==> src/rtl/ram_pkg.sv <==
// Shared types and constants for the parametrised single-port RAM.
package ram_pkg;

   typedef enum logic [0:0] {
      ST_INIT = 1'b0,
      ST_RUN  = 1'b1
   } state_t;

   localparam int RDW_OLD = 0;
   localparam int RDW_NEW = 1;

   localparam logic [7:0] LOCK0_DEFAULT = 8'hF3;

endpackage

==> src/rtl/ram_param_if.sv <==
// Request/response bundle between the load/store control and ram_param.
// Handshake: requests (we, rd) are honoured only on edges where ready=1;
// rd_valid pulses for one cycle after each accepted rd, dataOut holds that word.
interface ram_param_if #(
   parameter int DATA_W = 8,
   parameter int ADDR_W = 4
) ();
   import ram_pkg::*;

   logic [ADDR_W-1:0] address;
   logic [DATA_W-1:0] dataIn;
   logic              we;
   logic              rd;
   logic [DATA_W-1:0] dataOut;
   logic              rd_valid;
   logic              ready;
   state_t            state;

   modport master (
      output address, dataIn, we, rd,
      input  dataOut, rd_valid, ready, state
   );

   modport slave (
      input  address, dataIn, we, rd,
      output dataOut, rd_valid, ready, state
   );
endinterface

==> src/rtl/ram_init_ctrl.sv <==
// Post-reset clear sweep: walks every address once, then stays in RUN.
module ram_init_ctrl
   import ram_pkg::*;
#(
   parameter int ADDR_W = 4
) (
   input  logic              clock,
   input  logic              reset_n,
   output logic              ready,
   output logic              init_we,
   output logic [ADDR_W-1:0] init_addr,
   output state_t            state
);

   state_t            state_q, state_d;
   logic [ADDR_W-1:0] cnt_q, cnt_d;

   always_ff @(posedge clock or negedge reset_n) begin
      if (!reset_n) begin
         state_q <= ST_INIT;
         cnt_q   <= '0;
      end else begin
         state_q <= state_d;
         cnt_q   <= cnt_d;
      end
   end

   always_comb begin
      state_d = state_q;
      cnt_d   = cnt_q;
      init_we = 1'b0;
      ready   = 1'b0;
      case (state_q)
         ST_INIT: begin
            init_we = 1'b1;
            cnt_d   = cnt_q + 1'b1;
            // Terminal count is all-ones; the wrap back to 0 is harmless.
            if (cnt_q == '1) state_d = ST_RUN;
         end
         ST_RUN: begin
            ready = 1'b1;
         end
         default: state_d = ST_INIT;
      endcase
   end

   assign init_addr = cnt_q;
   assign state     = state_q;

endmodule

==> src/rtl/ram_param.sv <==
// Parametrised single-port RAM with post-reset clear, 1-cycle read latency,
// selectable read-during-write and an optional read-only word 0.
module ram_param
   import ram_pkg::*;
#(
   parameter int                DATA_W      = 8,
   parameter int                ADDR_W      = 4,
   parameter logic [DATA_W-1:0] INIT_VALUE  = '0,
   parameter int                RDW_MODE    = RDW_OLD,
   parameter int                LOCK0       = 1,
   parameter logic [DATA_W-1:0] LOCK0_VALUE = DATA_W'(LOCK0_DEFAULT)
) (
   input logic         clock,
   input logic         reset_n,
   ram_param_if.slave  bus
);

   localparam int DEPTH = 2 ** ADDR_W;

   logic [DATA_W-1:0] mem [DEPTH];

   logic              ready;
   logic              init_we;
   logic [ADDR_W-1:0] init_addr;
   state_t            state;

   ram_init_ctrl #(.ADDR_W(ADDR_W)) u_init_ctrl (
      .clock     (clock),
      .reset_n   (reset_n),
      .ready     (ready),
      .init_we   (init_we),
      .init_addr (init_addr),
      .state     (state)
   );

   logic              locked;
   logic              user_we;
   logic              user_rd;
   logic              wr_en;
   logic [ADDR_W-1:0] wr_addr;
   logic [DATA_W-1:0] wr_data;
   logic [DATA_W-1:0] rd_data;

   assign locked  = (LOCK0 != 0) && (bus.address == '0);
   assign user_we = ready && bus.we && !locked;
   assign user_rd = ready && bus.rd;

   // The sweep owns the write port while it runs; user requests are dropped.
   always_comb begin
      wr_en   = user_we;
      wr_addr = bus.address;
      wr_data = bus.dataIn;
      if (init_we) begin
         wr_en   = 1'b1;
         wr_addr = init_addr;
         wr_data = INIT_VALUE;
      end
   end

   always_comb begin
      rd_data = mem[bus.address];
      if (RDW_MODE == RDW_NEW && bus.we) rd_data = bus.dataIn;
      if (locked) rd_data = LOCK0_VALUE;
   end

   always_ff @(posedge clock) begin
      if (wr_en) mem[wr_addr] <= wr_data;
   end

   always_ff @(posedge clock or negedge reset_n) begin
      if (!reset_n) begin
         bus.dataOut  <= '0;
         bus.rd_valid <= 1'b0;
      end else begin
         bus.rd_valid <= user_rd;
         if (user_rd) bus.dataOut <= rd_data;
      end
   end

   assign bus.ready = ready;
   assign bus.state = state;

endmodule

==> src/flat_wrapper.sv <==
// flat-port wrapper written by rule: the top's interface ports become plain ports
module ram_param_flat import ram_pkg::*;
#(
   parameter int                DATA_W      = 8,
   parameter int                ADDR_W      = 4,
   parameter logic [DATA_W-1:0] INIT_VALUE  = '0,
   parameter int                RDW_MODE    = RDW_OLD,
   parameter int                LOCK0       = 1,
   parameter logic [DATA_W-1:0] LOCK0_VALUE = DATA_W'(LOCK0_DEFAULT)
)
  (clock, reset_n, bus_address, bus_dataIn, bus_we, bus_rd, bus_dataOut, bus_rd_valid, bus_ready, bus_state);
  ram_param_if #(.DATA_W(DATA_W), .ADDR_W(ADDR_W)) bus_i ();
  input logic clock;
  input logic reset_n;
  input wire logic [$bits(bus_i.address)-1:0] bus_address;
  input wire logic [$bits(bus_i.dataIn)-1:0] bus_dataIn;
  input wire logic [$bits(bus_i.we)-1:0] bus_we;
  input wire logic [$bits(bus_i.rd)-1:0] bus_rd;
  output wire logic [$bits(bus_i.dataOut)-1:0] bus_dataOut;
  output wire logic [$bits(bus_i.rd_valid)-1:0] bus_rd_valid;
  output wire logic [$bits(bus_i.ready)-1:0] bus_ready;
  output wire logic [$bits(bus_i.state)-1:0] bus_state;
  assign bus_i.address = bus_address;
  assign bus_i.dataIn = bus_dataIn;
  assign bus_i.we = bus_we;
  assign bus_i.rd = bus_rd;
  assign bus_dataOut = bus_i.dataOut;
  assign bus_rd_valid = bus_i.rd_valid;
  assign bus_ready = bus_i.ready;
  assign bus_state = bus_i.state;
  ram_param #(.DATA_W(DATA_W), .ADDR_W(ADDR_W), .INIT_VALUE(INIT_VALUE), .RDW_MODE(RDW_MODE), .LOCK0(LOCK0), .LOCK0_VALUE(LOCK0_VALUE)) u_core (.clock(clock), .reset_n(reset_n), .bus(bus_i));
endmodule
==> config.mk <==
export PLATFORM = asap7
export DESIGN_NAME = ram_param_flat
export DESIGN_NICKNAME = d
export VERILOG_FILES = /design/src/rtl/ram_pkg.sv /design/src/rtl/ram_param_if.sv /design/src/rtl/ram_init_ctrl.sv /design/src/rtl/ram_param.sv /design/src/flat_wrapper.sv
export SDC_FILE = /design/constraint.sdc
export NUM_CORES = 1
export LEC_CHECK = 0
export BUFFER_PORTS_ARGS = -buffer_cell BUFx2_ASAP7_75t_R
export CORE_MARGIN = 2
export CORE_UTILIZATION = 34
export CORNER = WC
export DETAILED_ROUTE_END_ITERATION = 8
export GPL_ROUTABILITY_DRIVEN = 0
export RECOVER_POWER = 50
export SLEW_MARGIN = 20
export SYNTH_ARGS = -nofsm -noshare
export SYNTH_HDL_FRONTEND = slang
export SYNTH_SLANG_ARGS = --single-unit
==> constraint.sdc <==
# times in ps, capacitances in fF
create_clock -name clock -period 490 [get_ports clock]
set_input_delay 73.5 -clock clock [delete_from_list [all_inputs] [get_ports clock]]
set_output_delay 73.5 -clock clock [all_outputs]
set_load 0.5 [all_outputs]
Word-level counts from Yosys, hierarchy flattened
Memory sizes are Yosys's and may differ from the RTL's.
Cells that the tools add are included.
{ "op_classes": {"reduce_logical": 5, "mux": 9, "n_addsub": 1, "eq_ne": 1} }
{ "op_table": {"columns": ["operator", "count"], "rows": [
  ["2-to-1 mux 8 bit", 2],
  ["2-to-1 mux 1 bit", 6],
  ["adder 4 x 1 -> 4 bit (second input constant)", 1],
  ["equality test 4 bit (second input constant)", 1],
  ["logical NOT 4 bit", 1],
  ["2-to-1 mux 4 bit", 1],
  ["logical AND 1 bit", 3],
  ["logical NOT 1 bit", 1]
]} }
{ "word_totals": {"in_bits": 16, "mem_count": 1, "word_cells": 21, "regBits": 14, "ramBits": 128, "out_inout_bits": 11} }
{ "mem_list": {"columns": ["memory", "words", "word_bits", "read_ports", "rd_clocked_by_memory_dff", "write_ports", "line_no", "source"], "rows": [
  ["u_core.mem", 16, 8, 1, 0, 1, "ram_param.sv:20", "logic [DATA_W-1:0] mem [DEPTH];"]
]} }

Depth between registers and ports, before layout
Gate-level depths: netlist of the first run.
{ "depth": {"word_depth": 6, "ltp_mapped": 9, "depth_no_buf": 6} }

By module
Synthesis of the first run repeated with hierarchy kept, for this count alone.
{ "unflattened": {"cells_unflattened": 758, "hier_area_um2": 101.943} }
{ "modules_own_cells": {"columns": ["mod", "cells_each", "seq_area_each_um2", "instances", "area_each_um2"], "rows": [
  ["ram_param", 737, 40.737, 1, 98.605],
  ["ram_init_ctrl", 21, 1.895, 1, 3.339]
]} }

Worst setup path after synthesis of the first run
OpenSTA, ideal clock, no wires.
{ "synth_timing": {"path_kind": "input -> register", "from": "in bus_address[2]", "to": "mem u_core.mem[11][6]", "t_required_ps": 461.8, "path_slack_ps": 69.2, "stages": 8, "arrival_time_ps": 392.6, "setup_ps": 28.2, "path_buffers": 3, "path_cell_list": "BUFx6f -> OR4x1 -> AO21x2 -> OA211x2 -> BUFx6f -> BUFx12f -> NOR2x1 -> AO21x2"} }
{ "synth_between": {"elab_chain_len": 6, "word_cells_on_any_way": 7, "cone_classes": "mux: 4; reduce/logical: 3"} }
{ "synth_rtl": {"columns": ["element", "line_no", "source"], "rows": [
  ["from (decl)", "flat_wrapper.sv:15", "input wire logic [$bits(bus_i.address)-1:0] bus_address;"],
  ["logical NOT 4 bit", "ram_param.sv:44", "assign locked = (LOCK0 != 0) && (bus.address == '0);"],
  ["logical NOT 1 bit", "ram_param.sv:45", "assign user_we = ready && bus.we && !locked;"],
  ["logical AND 1 bit", "ram_param.sv:45", null],
  ["2-to-1 mux 1 bit", "ram_param.sv:53", "if (init_we) begin"],
  ["2-to-1 mux 1 bit", "ram_param.sv:67", "if (wr_en) mem[wr_addr] <= wr_data;"],
  ["2-to-1 mux 1 bit (not written as such)", "ram_param.sv:67", null],
  ["to (decl)", "ram_param.sv:20", null]
]} }
Several ways; a longest one is shown, not always the timed one.

Worst setup path after layout of the first run
{ "layout_timing": {"from": "reg u_core.u_init_ctrl.state_q, in the netlist u_core.u_init_ctrl.state", "to": "reg u_core.bus.dataOut[1] (netlist name)"} }
{ "layout_between": {"elab_chain_len": 2} }
{ "layout_rtl": {"columns": ["element", "line_no", "source"], "rows": [
  ["from (decl)", "ram_init_ctrl.sv:15", "state_t state_q, state_d;"],
  ["from (signal assigned)", "ram_init_ctrl.sv:23", "state_q <= state_d;"],
  ["2-to-1 mux 1 bit", "ram_init_ctrl.sv:33", "case (state_q)"],
  ["logical AND 1 bit", "ram_param.sv:46", "assign user_rd = ready && bus.rd;"],
  ["named net u_core.user_rd", "ram_param.sv:38", "logic user_rd;"]
]} }
The timed path passes the listed nets, and every way through them passes these cells.
A chain may end at the register's enable or synchronous reset.

==> metrics, run 1 <==
die height=21.2 µm; Critical Path RT=~600 ps; Reg power frac=0.449; crit path launch=u_core.u_init_ctrl.state$_DFF_PN0_; total core area=291 µm²; cts repair resizes=0; Layout Skew=8.28 ps; cells after synthesis=754; maximum VDD drop=approximately 2.4 mV; Mean Syn Cell Area=0.133 µm²; max-slew violation count=0; Worst-Skew Late Latency=approximately 130 ps; Pleak=1220 nW; CTS tree=built; Tmin final=468 ps; vias in the first global route=5794; routed len/inst=2.34 µm; row count=63; wl on M2=a little under 1 mm; arrival time worst endpoint=approximately 580 ps; WL M4=approximately 140 µm; PortBufs=26; Worst R2R Start=u_core.u_init_ctrl.state$_DFF_PN0_; CP bufs+invs=3; Detailed Place HPWL=1.42 mm; synth warn=1; Min Hold Slack=2.15 ps; area of the mapped netlist=100 µm²; I/O pin cnt=27; CP delay by family, top=simple AND/OR/NAND/NOR gates; Initial Util=0.345; Clock Power Share=0.355; Reg clk slew, reported paths=24 ps; critical-path cell list=INVx1, BUFx6f, NAND2x1, INVx1, NAND2x1, OR5x1, OA211x2; f_max=2140 MHz; die width=21.2 µm; Longest Clk Path Bufs=2; nets=792; Sw Pwr=0.204 mW; clk sinks=142; max-cap violation count=0; type of the worst setup path=flop to flop; routed vias/inst=7.14; CP max stage delay=110 ps; Switching Share=0.239; DRT Pass-1 Iters=4; share of cells above drive strength 1=0.381; cts bufs inserted=17; Synth Register Bits=142; Main synth FF type=DFFHQNx1; level count of the clock H-tree=4; worst min-delay path class=primary input to asynchronous set/reset pin; Cell Pwr Density=7880 mW/mm²; crit path max-delay cell type=DFFASRHQNx1; Routed M3 length=around 990 µm; DR iter-0 viols=approximately 130; endpoints failing hold=0; Crit. End Element=flop; non-filler cells in the finished layout=914; Vias=6523; gr usage total=0.0566; # DRC=0; Final period util=0.955; sequential share of the synthesized area=0.425; final wirelength=2.14 mm; ys async rst share=0.0986; root buf cell=BUFx4; RSZ-0062 raised after global routing=no; first-pass GRT wire length=3.22 mm; Worst setup SP type=flop; CP Max Fanout=19; Placed Cells=881; outcome=complete, no violations; Comb power frac=0.196; die area=448 µm²; Pint=0.648 mW; GR Overflow Total=0; final setup TNS=0 ps; Antenna Cells=0; Total Power=around 0.85 mW; largest net degree at the start of global routing=about 40; post-route ant nets=0; relative slew slack=0.555; Setup violations, final=0; Netlist cell types=32; Syn-to-layout area delta=7.86%; final core utilization=0.372; worst slew pin tran=142 ps
[tightest hold or removal path, stage by stage]
cell	delay [ps]
BUFx2	19
BUFx2	23
BUFx2	57
[Yosys cell counts (4+ instances only)]
library cell	count	share of area
AND2x2	54	0.047
AND3x1	10	0.0087
AO21x1	60	0.052
AO21x2	57	0.058
AO222x2	8	0.014
AO32x1	5	0.0058
AO33x2	5	0.0073
AOI22x1	5	0.0073
BUFx12f	7	0.018
BUFx2	35	0.025
BUFx3	12	0.010
BUFx6f	9	0.013
DFFASRHQNx1	14	0.053
DFFHQNx1	128	0.37
INVx1	52	0.023
NAND2x1	65	0.057
NOR2x1	87	0.076
OA211x2	27	0.031
OA21x2	51	0.052
OA22x2	4	0.0058
OR3x1	32	0.028
OR4x1	5	0.0051
[final timing paths]
kind	end	slack (ps)	cells after the start
max in group asynchronous	u_core.bus.dataOut[0]$_DFFE_PN0P_	448	3
max	u_core.bus.dataOut[1]$_DFFE_PN0P_	22	7
min	u_core.bus.dataOut[1]$_DFFE_PN0P_	2	3
max reg2reg	u_core.bus.dataOut[1]$_DFFE_PN0P_	22	7
min in group clock	u_core.bus.dataOut[7]$_DFFE_PN0P_	32	3
min reg2reg	u_core.mem[0][0]$_DFFE_PP_	81	1
[power by group through the flow]
stage               logic (mW)  clock network, mW  registers (mW)
floorplan                0.151                  0           0.387
global placement         0.165                  0           0.391
detailed placement       0.166                  0           0.391
CTS                      0.167              0.306           0.383
global route             0.176              0.314           0.386
finish                   0.167              0.303           0.383
[per-layer routing]
metal / vias to the layer above / share of wire / GRT usage
M3: 306 / 0.46 / 0.108
M4: 33 / 0.067 / 0.0139
M2: 3617 / 0.45 / 0.141
M6: 0 / 0 / 0
M1: 2567 / - / -
M7: - / 0 / 0
M5: 0 / 0.016 / 0.0124
[metrics by stage]
| stage | setup WS (ps) | cell area, µm² |
|---|---|---|
| 5_1_grt | 7.83 | 108 |
| 4_1_cts | 21.9 | 108 |
| 6_report | 22.1 | 108 |
| 3_3_place_gp | 27.0 | 102 |
| 3_5_place_dp | 25.9 | 102 |
| 2_1_floorplan | 69.2 | 101 |
[timing repair]
item,4_1_cts,5_1_grt
hold buffers,2,0
setup buffers,0,0
hold endpoints to repair,14,0
[sequential cells by signal, indices dropped and copies added (netlist names)]
| register | count |
|---|---|
| u_core.mem | 128 |
| u_core.bus.dataOut | 8 |
| u_core.u_init_ctrl.init_addr | 4 |
| u_core.bus.rd_valid | 1 |
| u_core.u_init_ctrl.state | 1 |
[cells by family (layout without fill, tap and decap cells)]
| group | count (synthesis) | in the layout | share of synthesized area |
|---|---|---|---|
| buffers and inverters | 117 | 138 | 0.0911 |
| and+or+nand+nor | 261 | 261 | 0.230 |
| xor gates and xnor gates | 3 | 3 | 0.00480 |
| DFF | 142 | 142 | 0.425 |
| other | 1 | 14 | 0.000436 |
| AOI/OAI and AO/OA | 230 | 230 | 0.248 |
[layout by cell type, fill, tap and decap left out, types with 4 or more instances in the layout]
master	Yosys	final
NOR2x1	87	87
NAND2x1	65	66
AO21x1	60	60
AND2x2	54	54
BUFx2	35	43
AO33x2	5	5
AO222x2	8	8
OA22x2	4	4
OA21x2	51	51
AND3x1	10	10
TIEHIx1	1	14
INVx1	52	53
BUFx10	0	20
DFFASRHQNx1	14	14
AO21x2	57	57
DFFHQNx1	128	128
AOI22x1	5	5
OR4x1	5	5
OR3x1	32	32
INVx3	0	6
OA211x2	27	27
AO32x1	5	5
BUFx6f	9	5
[area by class of cell]
class / count / area [µm²]
tie cells: 14 / 0.612
inverters: 54 / 2.39
fillers: 1425 / 183
clock inverters: 5 / 0.365
repair buffers: 53 / 4.36
clock buffers: 26 / 5.73
well taps: 126 / 3.67
flip-flops and latches: 142 / 42.6
multi-input cells: 494 / 48.4
Note: power is estimated with default switching activity, not from simulation.
==> run 2, diff against run 1 <==
--- a/config.mk
+++ b/config.mk
@@ -7,10 +7,11 @@
 export LEC_CHECK = 0
 export BUFFER_PORTS_ARGS = -buffer_cell BUFx2_ASAP7_75t_R
 export CORE_MARGIN = 2
-export CORE_UTILIZATION = 34
+export CORE_UTILIZATION = 50
 export CORNER = WC
 export DETAILED_ROUTE_END_ITERATION = 8
 export GPL_ROUTABILITY_DRIVEN = 0
+export PLACE_DENSITY = 0.69
 export RECOVER_POWER = 50
 export SLEW_MARGIN = 20
 export SYNTH_ARGS = -nofsm -noshare
==> run 2 against run 1 <==
Compared with the run above: final area is 1.4% lower; clock skew is 0.86 ps higher; via count is 0.51% higher; wire length is 5.1% lower; highest routed layer unchanged.
==> metrics, run 2 (synthesis gave the netlist of run 1 again) <==
final core utilization=0.550; Setup violations, final=0; commonest non-fill, non-tap cells in the layout=DFFHQNx1, NOR2x1, NAND2x1, AO21x1, AO21x2; Antenna Cells=0; GR Overflow Total=0; most used cell, CP=NOR2x1; Vias=6556; outcome=complete, no violations; most common cell after layout, fill and taps aside=DFFHQNx1; RSZ-0062 raised after global routing=no; f_max=2150 MHz; max-cap violation count=0; root buf cell=BUFx4; Cell Pwr Density=7820 mW/mm²; CP Max Fanout=16; cts bufs inserted=17; Crit. End Element=flop; max-slew violation count=0; worst min-delay path class=primary input to asynchronous set/reset pin; CP bufs+invs=1; Final period util=0.950; Reg clk slew, reported paths=23 ps; Critical Path RT=591 ps; DR iter-0 viols=approximately 160; worst slew pin tran=163 ps; # DRC=0; Worst-Skew Late Latency=124 ps; post-route ant nets=0; Syn-to-layout area delta=6.37%; wl on M2=823 µm; CP max stage delay=approximately 95 ps; crit path max-delay cell type=DFFASRHQNx1; Pint=between 0.6 and 0.7 mW; clk sinks=approximately 140; I/O pin cnt=27; Comb power frac=0.200; gr usage total=0.0750; final wirelength=between 2 and 2.5 mm; die area=330 µm²; share of cells above drive strength 1=0.382; routed len/inst=2.28 µm; largest net degree at the start of global routing=29; post-CTS setup buffer count=0; Pleak=1200 nW; die width=18.2 µm; final worst slack=24.4 ps; type of the worst setup path=flop to flop; endpoints failing hold=0; row count=51; nets=789; level count of the clock H-tree=4; WL M4=170 µm; die height=18.2 µm; total core area=194 µm²; vias in the first global route=5971; Min Hold Slack=roughly 4.1 ps; Initial Util=0.517; Sw Pwr=0.204 mW; Detailed Place HPWL=1.42 mm; Routed M3 length=slightly below 1 mm; first-pass GRT wire length=3.15 mm; maximum VDD drop=about 2.5 mV; CP delay by family, top=simple AND/OR/NAND/NOR gates; Tmin final=466 ps; Reg power frac=0.460; arrival time worst endpoint=roughly 570 ps; max FFs per register=128; routed vias/inst=approximately 7.4; pre-CTS worst setup slack=around 31 ps; Worst setup SP type=flop; Placed Cells=around 850; DRT Pass-1 Iters=4; CTS tree=built; final setup TNS=0 ps; Switching Share=0.245; PortBufs=26; critical-path cell list=BUFx3, AND3x1, NOR2x1, NOR2x1, OA21x2; register with the most flip-flops=u_core.mem; Layout fillers=991; non-filler cells in the finished layout=888; Longest Clk Path Bufs=2; Clock Power Share=0.339; Layout Skew=9.15 ps; relative slew slack=0.492
## run 2: repair_timing
item                                   in CTS  in global routing
setup endpoints to repair                   0                  0
endpoints found under the hold margin      14                  0
resized for setup                           0                  0
hold buffers                                2                  0
## run 2: stage by stage
| step | total power [mW] | instance area (µm²) |
|---|---|---|
| floorplan | 0.538 | 101 |
| global placement | 0.556 | 101 |
| detailed placement | 0.557 | 101 |
| CTS | 0.835 | 107 |
| global route | 0.856 | 107 |
| finish | 0.834 | 107 |
## run 2: path summary, 6_finish.rpt
kind,start,endpoint,slack [ps],depth (start not counted)
max in group asynchronous,reset_n,u_core.bus.dataOut[4]$_DFFE_PN0P_,445,3
max reg2reg,u_core.u_init_ctrl.state$_DFF_PN0_,u_core.mem[15][0]$_DFFE_PP_,24,5
min reg2reg,u_core.mem[0][1]$_DFFE_PP_,u_core.mem[0][1]$_DFFE_PP_,82,1
max,u_core.u_init_ctrl.state$_DFF_PN0_,u_core.mem[15][0]$_DFFE_PP_,24,5
min in group clock,bus_rd,u_core.bus.dataOut[7]$_DFFE_PN0P_,31,3
min,reset_n,u_core.u_init_ctrl.state$_DFF_PN0_,4,3
## run 2: cell type report
cell class,count,area (µm²),share of cell area
tap,102,2.97,0.0279
clock buffer,27,5.31,0.0497
clock inverter,5,0.408,0.00383
inverter,54,2.42,0.0227
sequential,142,42.6,0.400
timing repair buffer,50,3.91,0.0366
multi-input combinational,494,48.4,0.454
tie,14,0.612,0.00574
## run 2: power groups by stage
stage / Sequential [mW] / Clock (mW) / Combinational [mW]
floorplan: 0.387 / 0 / 0.151
global placement: 0.391 / 0 / 0.165
detailed placement: 0.391 / 0 / 0.166
CTS: 0.384 / 0.284 / 0.167
global route: 0.387 / 0.294 / 0.175
finish: 0.384 / 0.283 / 0.167
## run 2: layer usage
layer  vias up  global-route usage  share of wire
M1        2562                   -              -
M2        3617               0.176           0.41
M3         336               0.150           0.49
M4          41              0.0192          0.084
M5           0              0.0181          0.023
M6           0                   0              0
M7           -                   0              0
## run 2: worst reg2reg max path: cells and delay by family, from the launching register on
kind            cells  stage delay, ps
flops               1              95
buf+inv             1              62
compound gates      1              53
simple gates        3             234
==> run 3, diff against run 2 <==
--- a/config.mk
+++ b/config.mk
@@ -5,13 +5,13 @@
 export SDC_FILE = /design/constraint.sdc
 export NUM_CORES = 1
 export LEC_CHECK = 0
-export BUFFER_PORTS_ARGS = -buffer_cell BUFx2_ASAP7_75t_R
+export ABC_AREA = 1
+export BUFFER_PORTS_ARGS = -buffer_cell BUFx3_ASAP7_75t_R
 export CORE_MARGIN = 2
-export CORE_UTILIZATION = 50
+export CORE_UTILIZATION = 35
 export CORNER = WC
 export DETAILED_ROUTE_END_ITERATION = 8
 export GPL_ROUTABILITY_DRIVEN = 0
-export PLACE_DENSITY = 0.69
 export RECOVER_POWER = 50
 export SLEW_MARGIN = 20
 export SYNTH_ARGS = -nofsm -noshare
==> run 3 against run 2 <==
Compared with the run above: count of clock-buffer cells in the layout is 6 lower; clock power is 7.8% lower; die area is 49% higher; first-iteration DRC count is 46% lower; clock skew is 0.28 ps lower; power is 3.3% lower; critical path depth is 3 higher; worst hold slack better by 4.7 ps; final area is 20% higher; register-to-register slack worse by 11 ps; setup slack worse by 11 ps; non-clock buffer count is 39 higher.
==> metrics, run 3 <==
outcome=complete, no violations; most common cell after layout, fill and taps aside=OAI21x1; CP Max Fanout=11; level count of the clock H-tree=4; Mean Syn Cell Area=about 0.14 µm²; vias in the first global route=around 6900; register with the most flip-flops=u_core.mem; count leader, synth=OAI21x1; routed len/inst=approximately 2.5 µm; DR iter-0 viols=86; Layout Skew=between 8 and 9 ps; Final period util=0.974; area occupied by registers=42.6 µm²; PortBufs=26; Main synth FF type=DFFHQNx1; type of the worst setup path=flop to flop; CTS tree=built; final wirelength=2.65 mm; I/O pin cnt=27; post-CTS setup buffer count=0; final worst slack=12.9 ps; Total Power=slightly above 0.8 mW; root buf cell=BUFx4; gr usage total=0.0675; RSZ-0062 raised after global routing=no; post-route ant nets=0; total core area=323 µm²; max FFs per register=128; GR Overflow Total=0; non-filler cells in the finished layout=1072; Crit. End Element=flop; Reg clk slew, reported paths=between 20 and 25 ps; top cells by area, synth=DFFHQNx1, OAI21x1, NAND3x1; first-pass GRT wire length=roughly 4.0 mm; synth warn=1; Setup violations, final=0; Tmin final=477 ps; final setup TNS=0 ps; area of the multi-input gates=between 60 and 70 µm²; area of the mapped netlist=116 µm²; routed vias/inst=7.01; Vias=7520; commonest non-fill, non-tap cells in the layout=OAI21x1, DFFHQNx1, INVx1, AOI21x1, NAND3x1; post-synth top area share=0.322; max-cap violation count=0; Min Hold Slack=8.81 ps; arrival time worst endpoint=578 ps; relative slew slack=0.270; Detailed Place HPWL=between 2 and 2.5 mm; row count=66; pre-CTS worst setup slack=around 20 ps; maximum VDD drop=1.90 mV; cells after synthesis=857; Synth Register Bits=~140; largest net degree at the start of global routing=35; die area=493 µm²; Placed Cells=1036; nets=943; Initial Util=0.359; die height=22.2 µm; clk sinks=142; ys async rst share=0.0986; Longest Clk Path Bufs=2; Netlist cell types=29; Area after DPL=between 100 and 150 µm²; Design Area, Final=roughly 130 µm²; cts bufs inserted=17; sequential share of the synthesized area=0.368; Critical Path RT=591 ps; Pleak=between 1000 and 1500 nW; # DRC=0; Antenna Cells=0; DRT Pass-1 Iters=4; die width=around 22 µm; endpoints failing hold=0; cell accounting for the most synthesized area=DFFHQNx1; Layout fillers=1615; worst min-delay path class=primary input to flop; final core utilization=0.397; share of cells above drive strength 1=0.247; max-slew violation count=0; Syn-to-layout area delta=10.7%; f_max=2100 MHz; Worst setup SP type=flop; worst slew pin tran=234 ps; Cell Pwr Density=6280 mW/mm²; Worst-Skew Late Latency=127 ps; list of most frequent post-synthesis cells=OAI21x1, DFFHQNx1, INVx1, AOI21x1, NAND3x1
-- run 3: cell types whose count changed in the layout (fill, tap and decap cells not counted), moves of 19 or more --
cell     previous run  this run
NAND2x2             0        19
OA21x2             51        25
OR3x1              32         1
OAI21x1             0       219
OA211x2            27         0
BUFx3               3        29
INVx1              51       103
AOI21x1             2        68
AO21x2             57         0
AO21x1             60        29
NOR2x1             87        42
NAND2x1            66        30
AND2x2             54        21
NAND3x1             1        57
-- run 3: final cells by class --
class,count,area share
inverter,118,0.0430
tie,14,0.00477
timing repair buffer,89,0.0593
clock inverter,11,0.00761
sequential,142,0.332
multi-input combinational,545,0.491
tap,132,0.0300
clock buffer,21,0.0320
-- run 3: final timing paths --
path | from | end | slack, ps | depth (start not counted)
min in group asynchronous | reset_n | u_core.u_init_ctrl.init_addr[3]$_DFFE_PN0N_ | 19 | 4
hold reg to reg | u_core.mem[8][6]$_DFFE_PP_ | u_core.mem[8][6]$_DFFE_PP_ | 76 | 1
setup / recovery | u_core.u_init_ctrl.state$_DFF_PN0_ | u_core.mem[4][2]$_DFFE_PP_ | 13 | 8
setup reg to reg | u_core.u_init_ctrl.state$_DFF_PN0_ | u_core.mem[4][2]$_DFFE_PP_ | 13 | 8
max in group asynchronous | reset_n | u_core.bus.dataOut[5]$_DFFE_PN0P_ | 429 | 4
hold / removal | bus_rd | u_core.bus.dataOut[2]$_DFFE_PN0P_ | 9 | 4
-- run 3: cells by family (layout without fill, tap and decap cells) --
group | after synthesis | count (layout) | share of synthesized area
xor+xnor | 4 | 4 | 0.00553
simple gates | 198 | 198 | 0.205
other cells | 1 | 14 | 0.000377
compound gates | 343 | 343 | 0.335
flops | 142 | 142 | 0.368
buf+inv | 169 | 239 | 0.0860
-- run 3: report_power, final --
part	internal (mW)	leakage (nW)	switching [mW]
logic	0.0681	899	0.110
registers	0.340	399	0.0267
clock network	0.145	100	0.116
total	0.553	1400	0.252
-- run 3: what timing repair did --
action / in CTS / in global routing
endpoints found under the setup margin: 0 / 2
hold buffers: 4 / 0
endpoints found under the hold margin: 17 / 0
gates resized for setup: 0 / 1
-- run 3: layer usage --
metal / wire, µm / share of wire / vias up / track usage
M1: - / - / 2942 / -
M2: 1140 / 0.43 / 4307 / 0.161
M3: 1330 / 0.50 / 238 / 0.138
M4: 137 / 0.052 / 33 / 0.0143
M5: 37 / 0.014 / 0 / 0.0137
M6: 0 / 0 / 0 / 0
M7: 0 / 0 / - / 0
-- run 3: worst max-delay path, cell delays in order (launching register included) --
cell	delay, ps
DFFASRHQNx1	94
BUFx6f	45
NAND2x1	41
OA21x2	65
NAND2x1	67
NOR2x2	55
BUFx6f	46
NAND3x1	18
OAI21x1	15
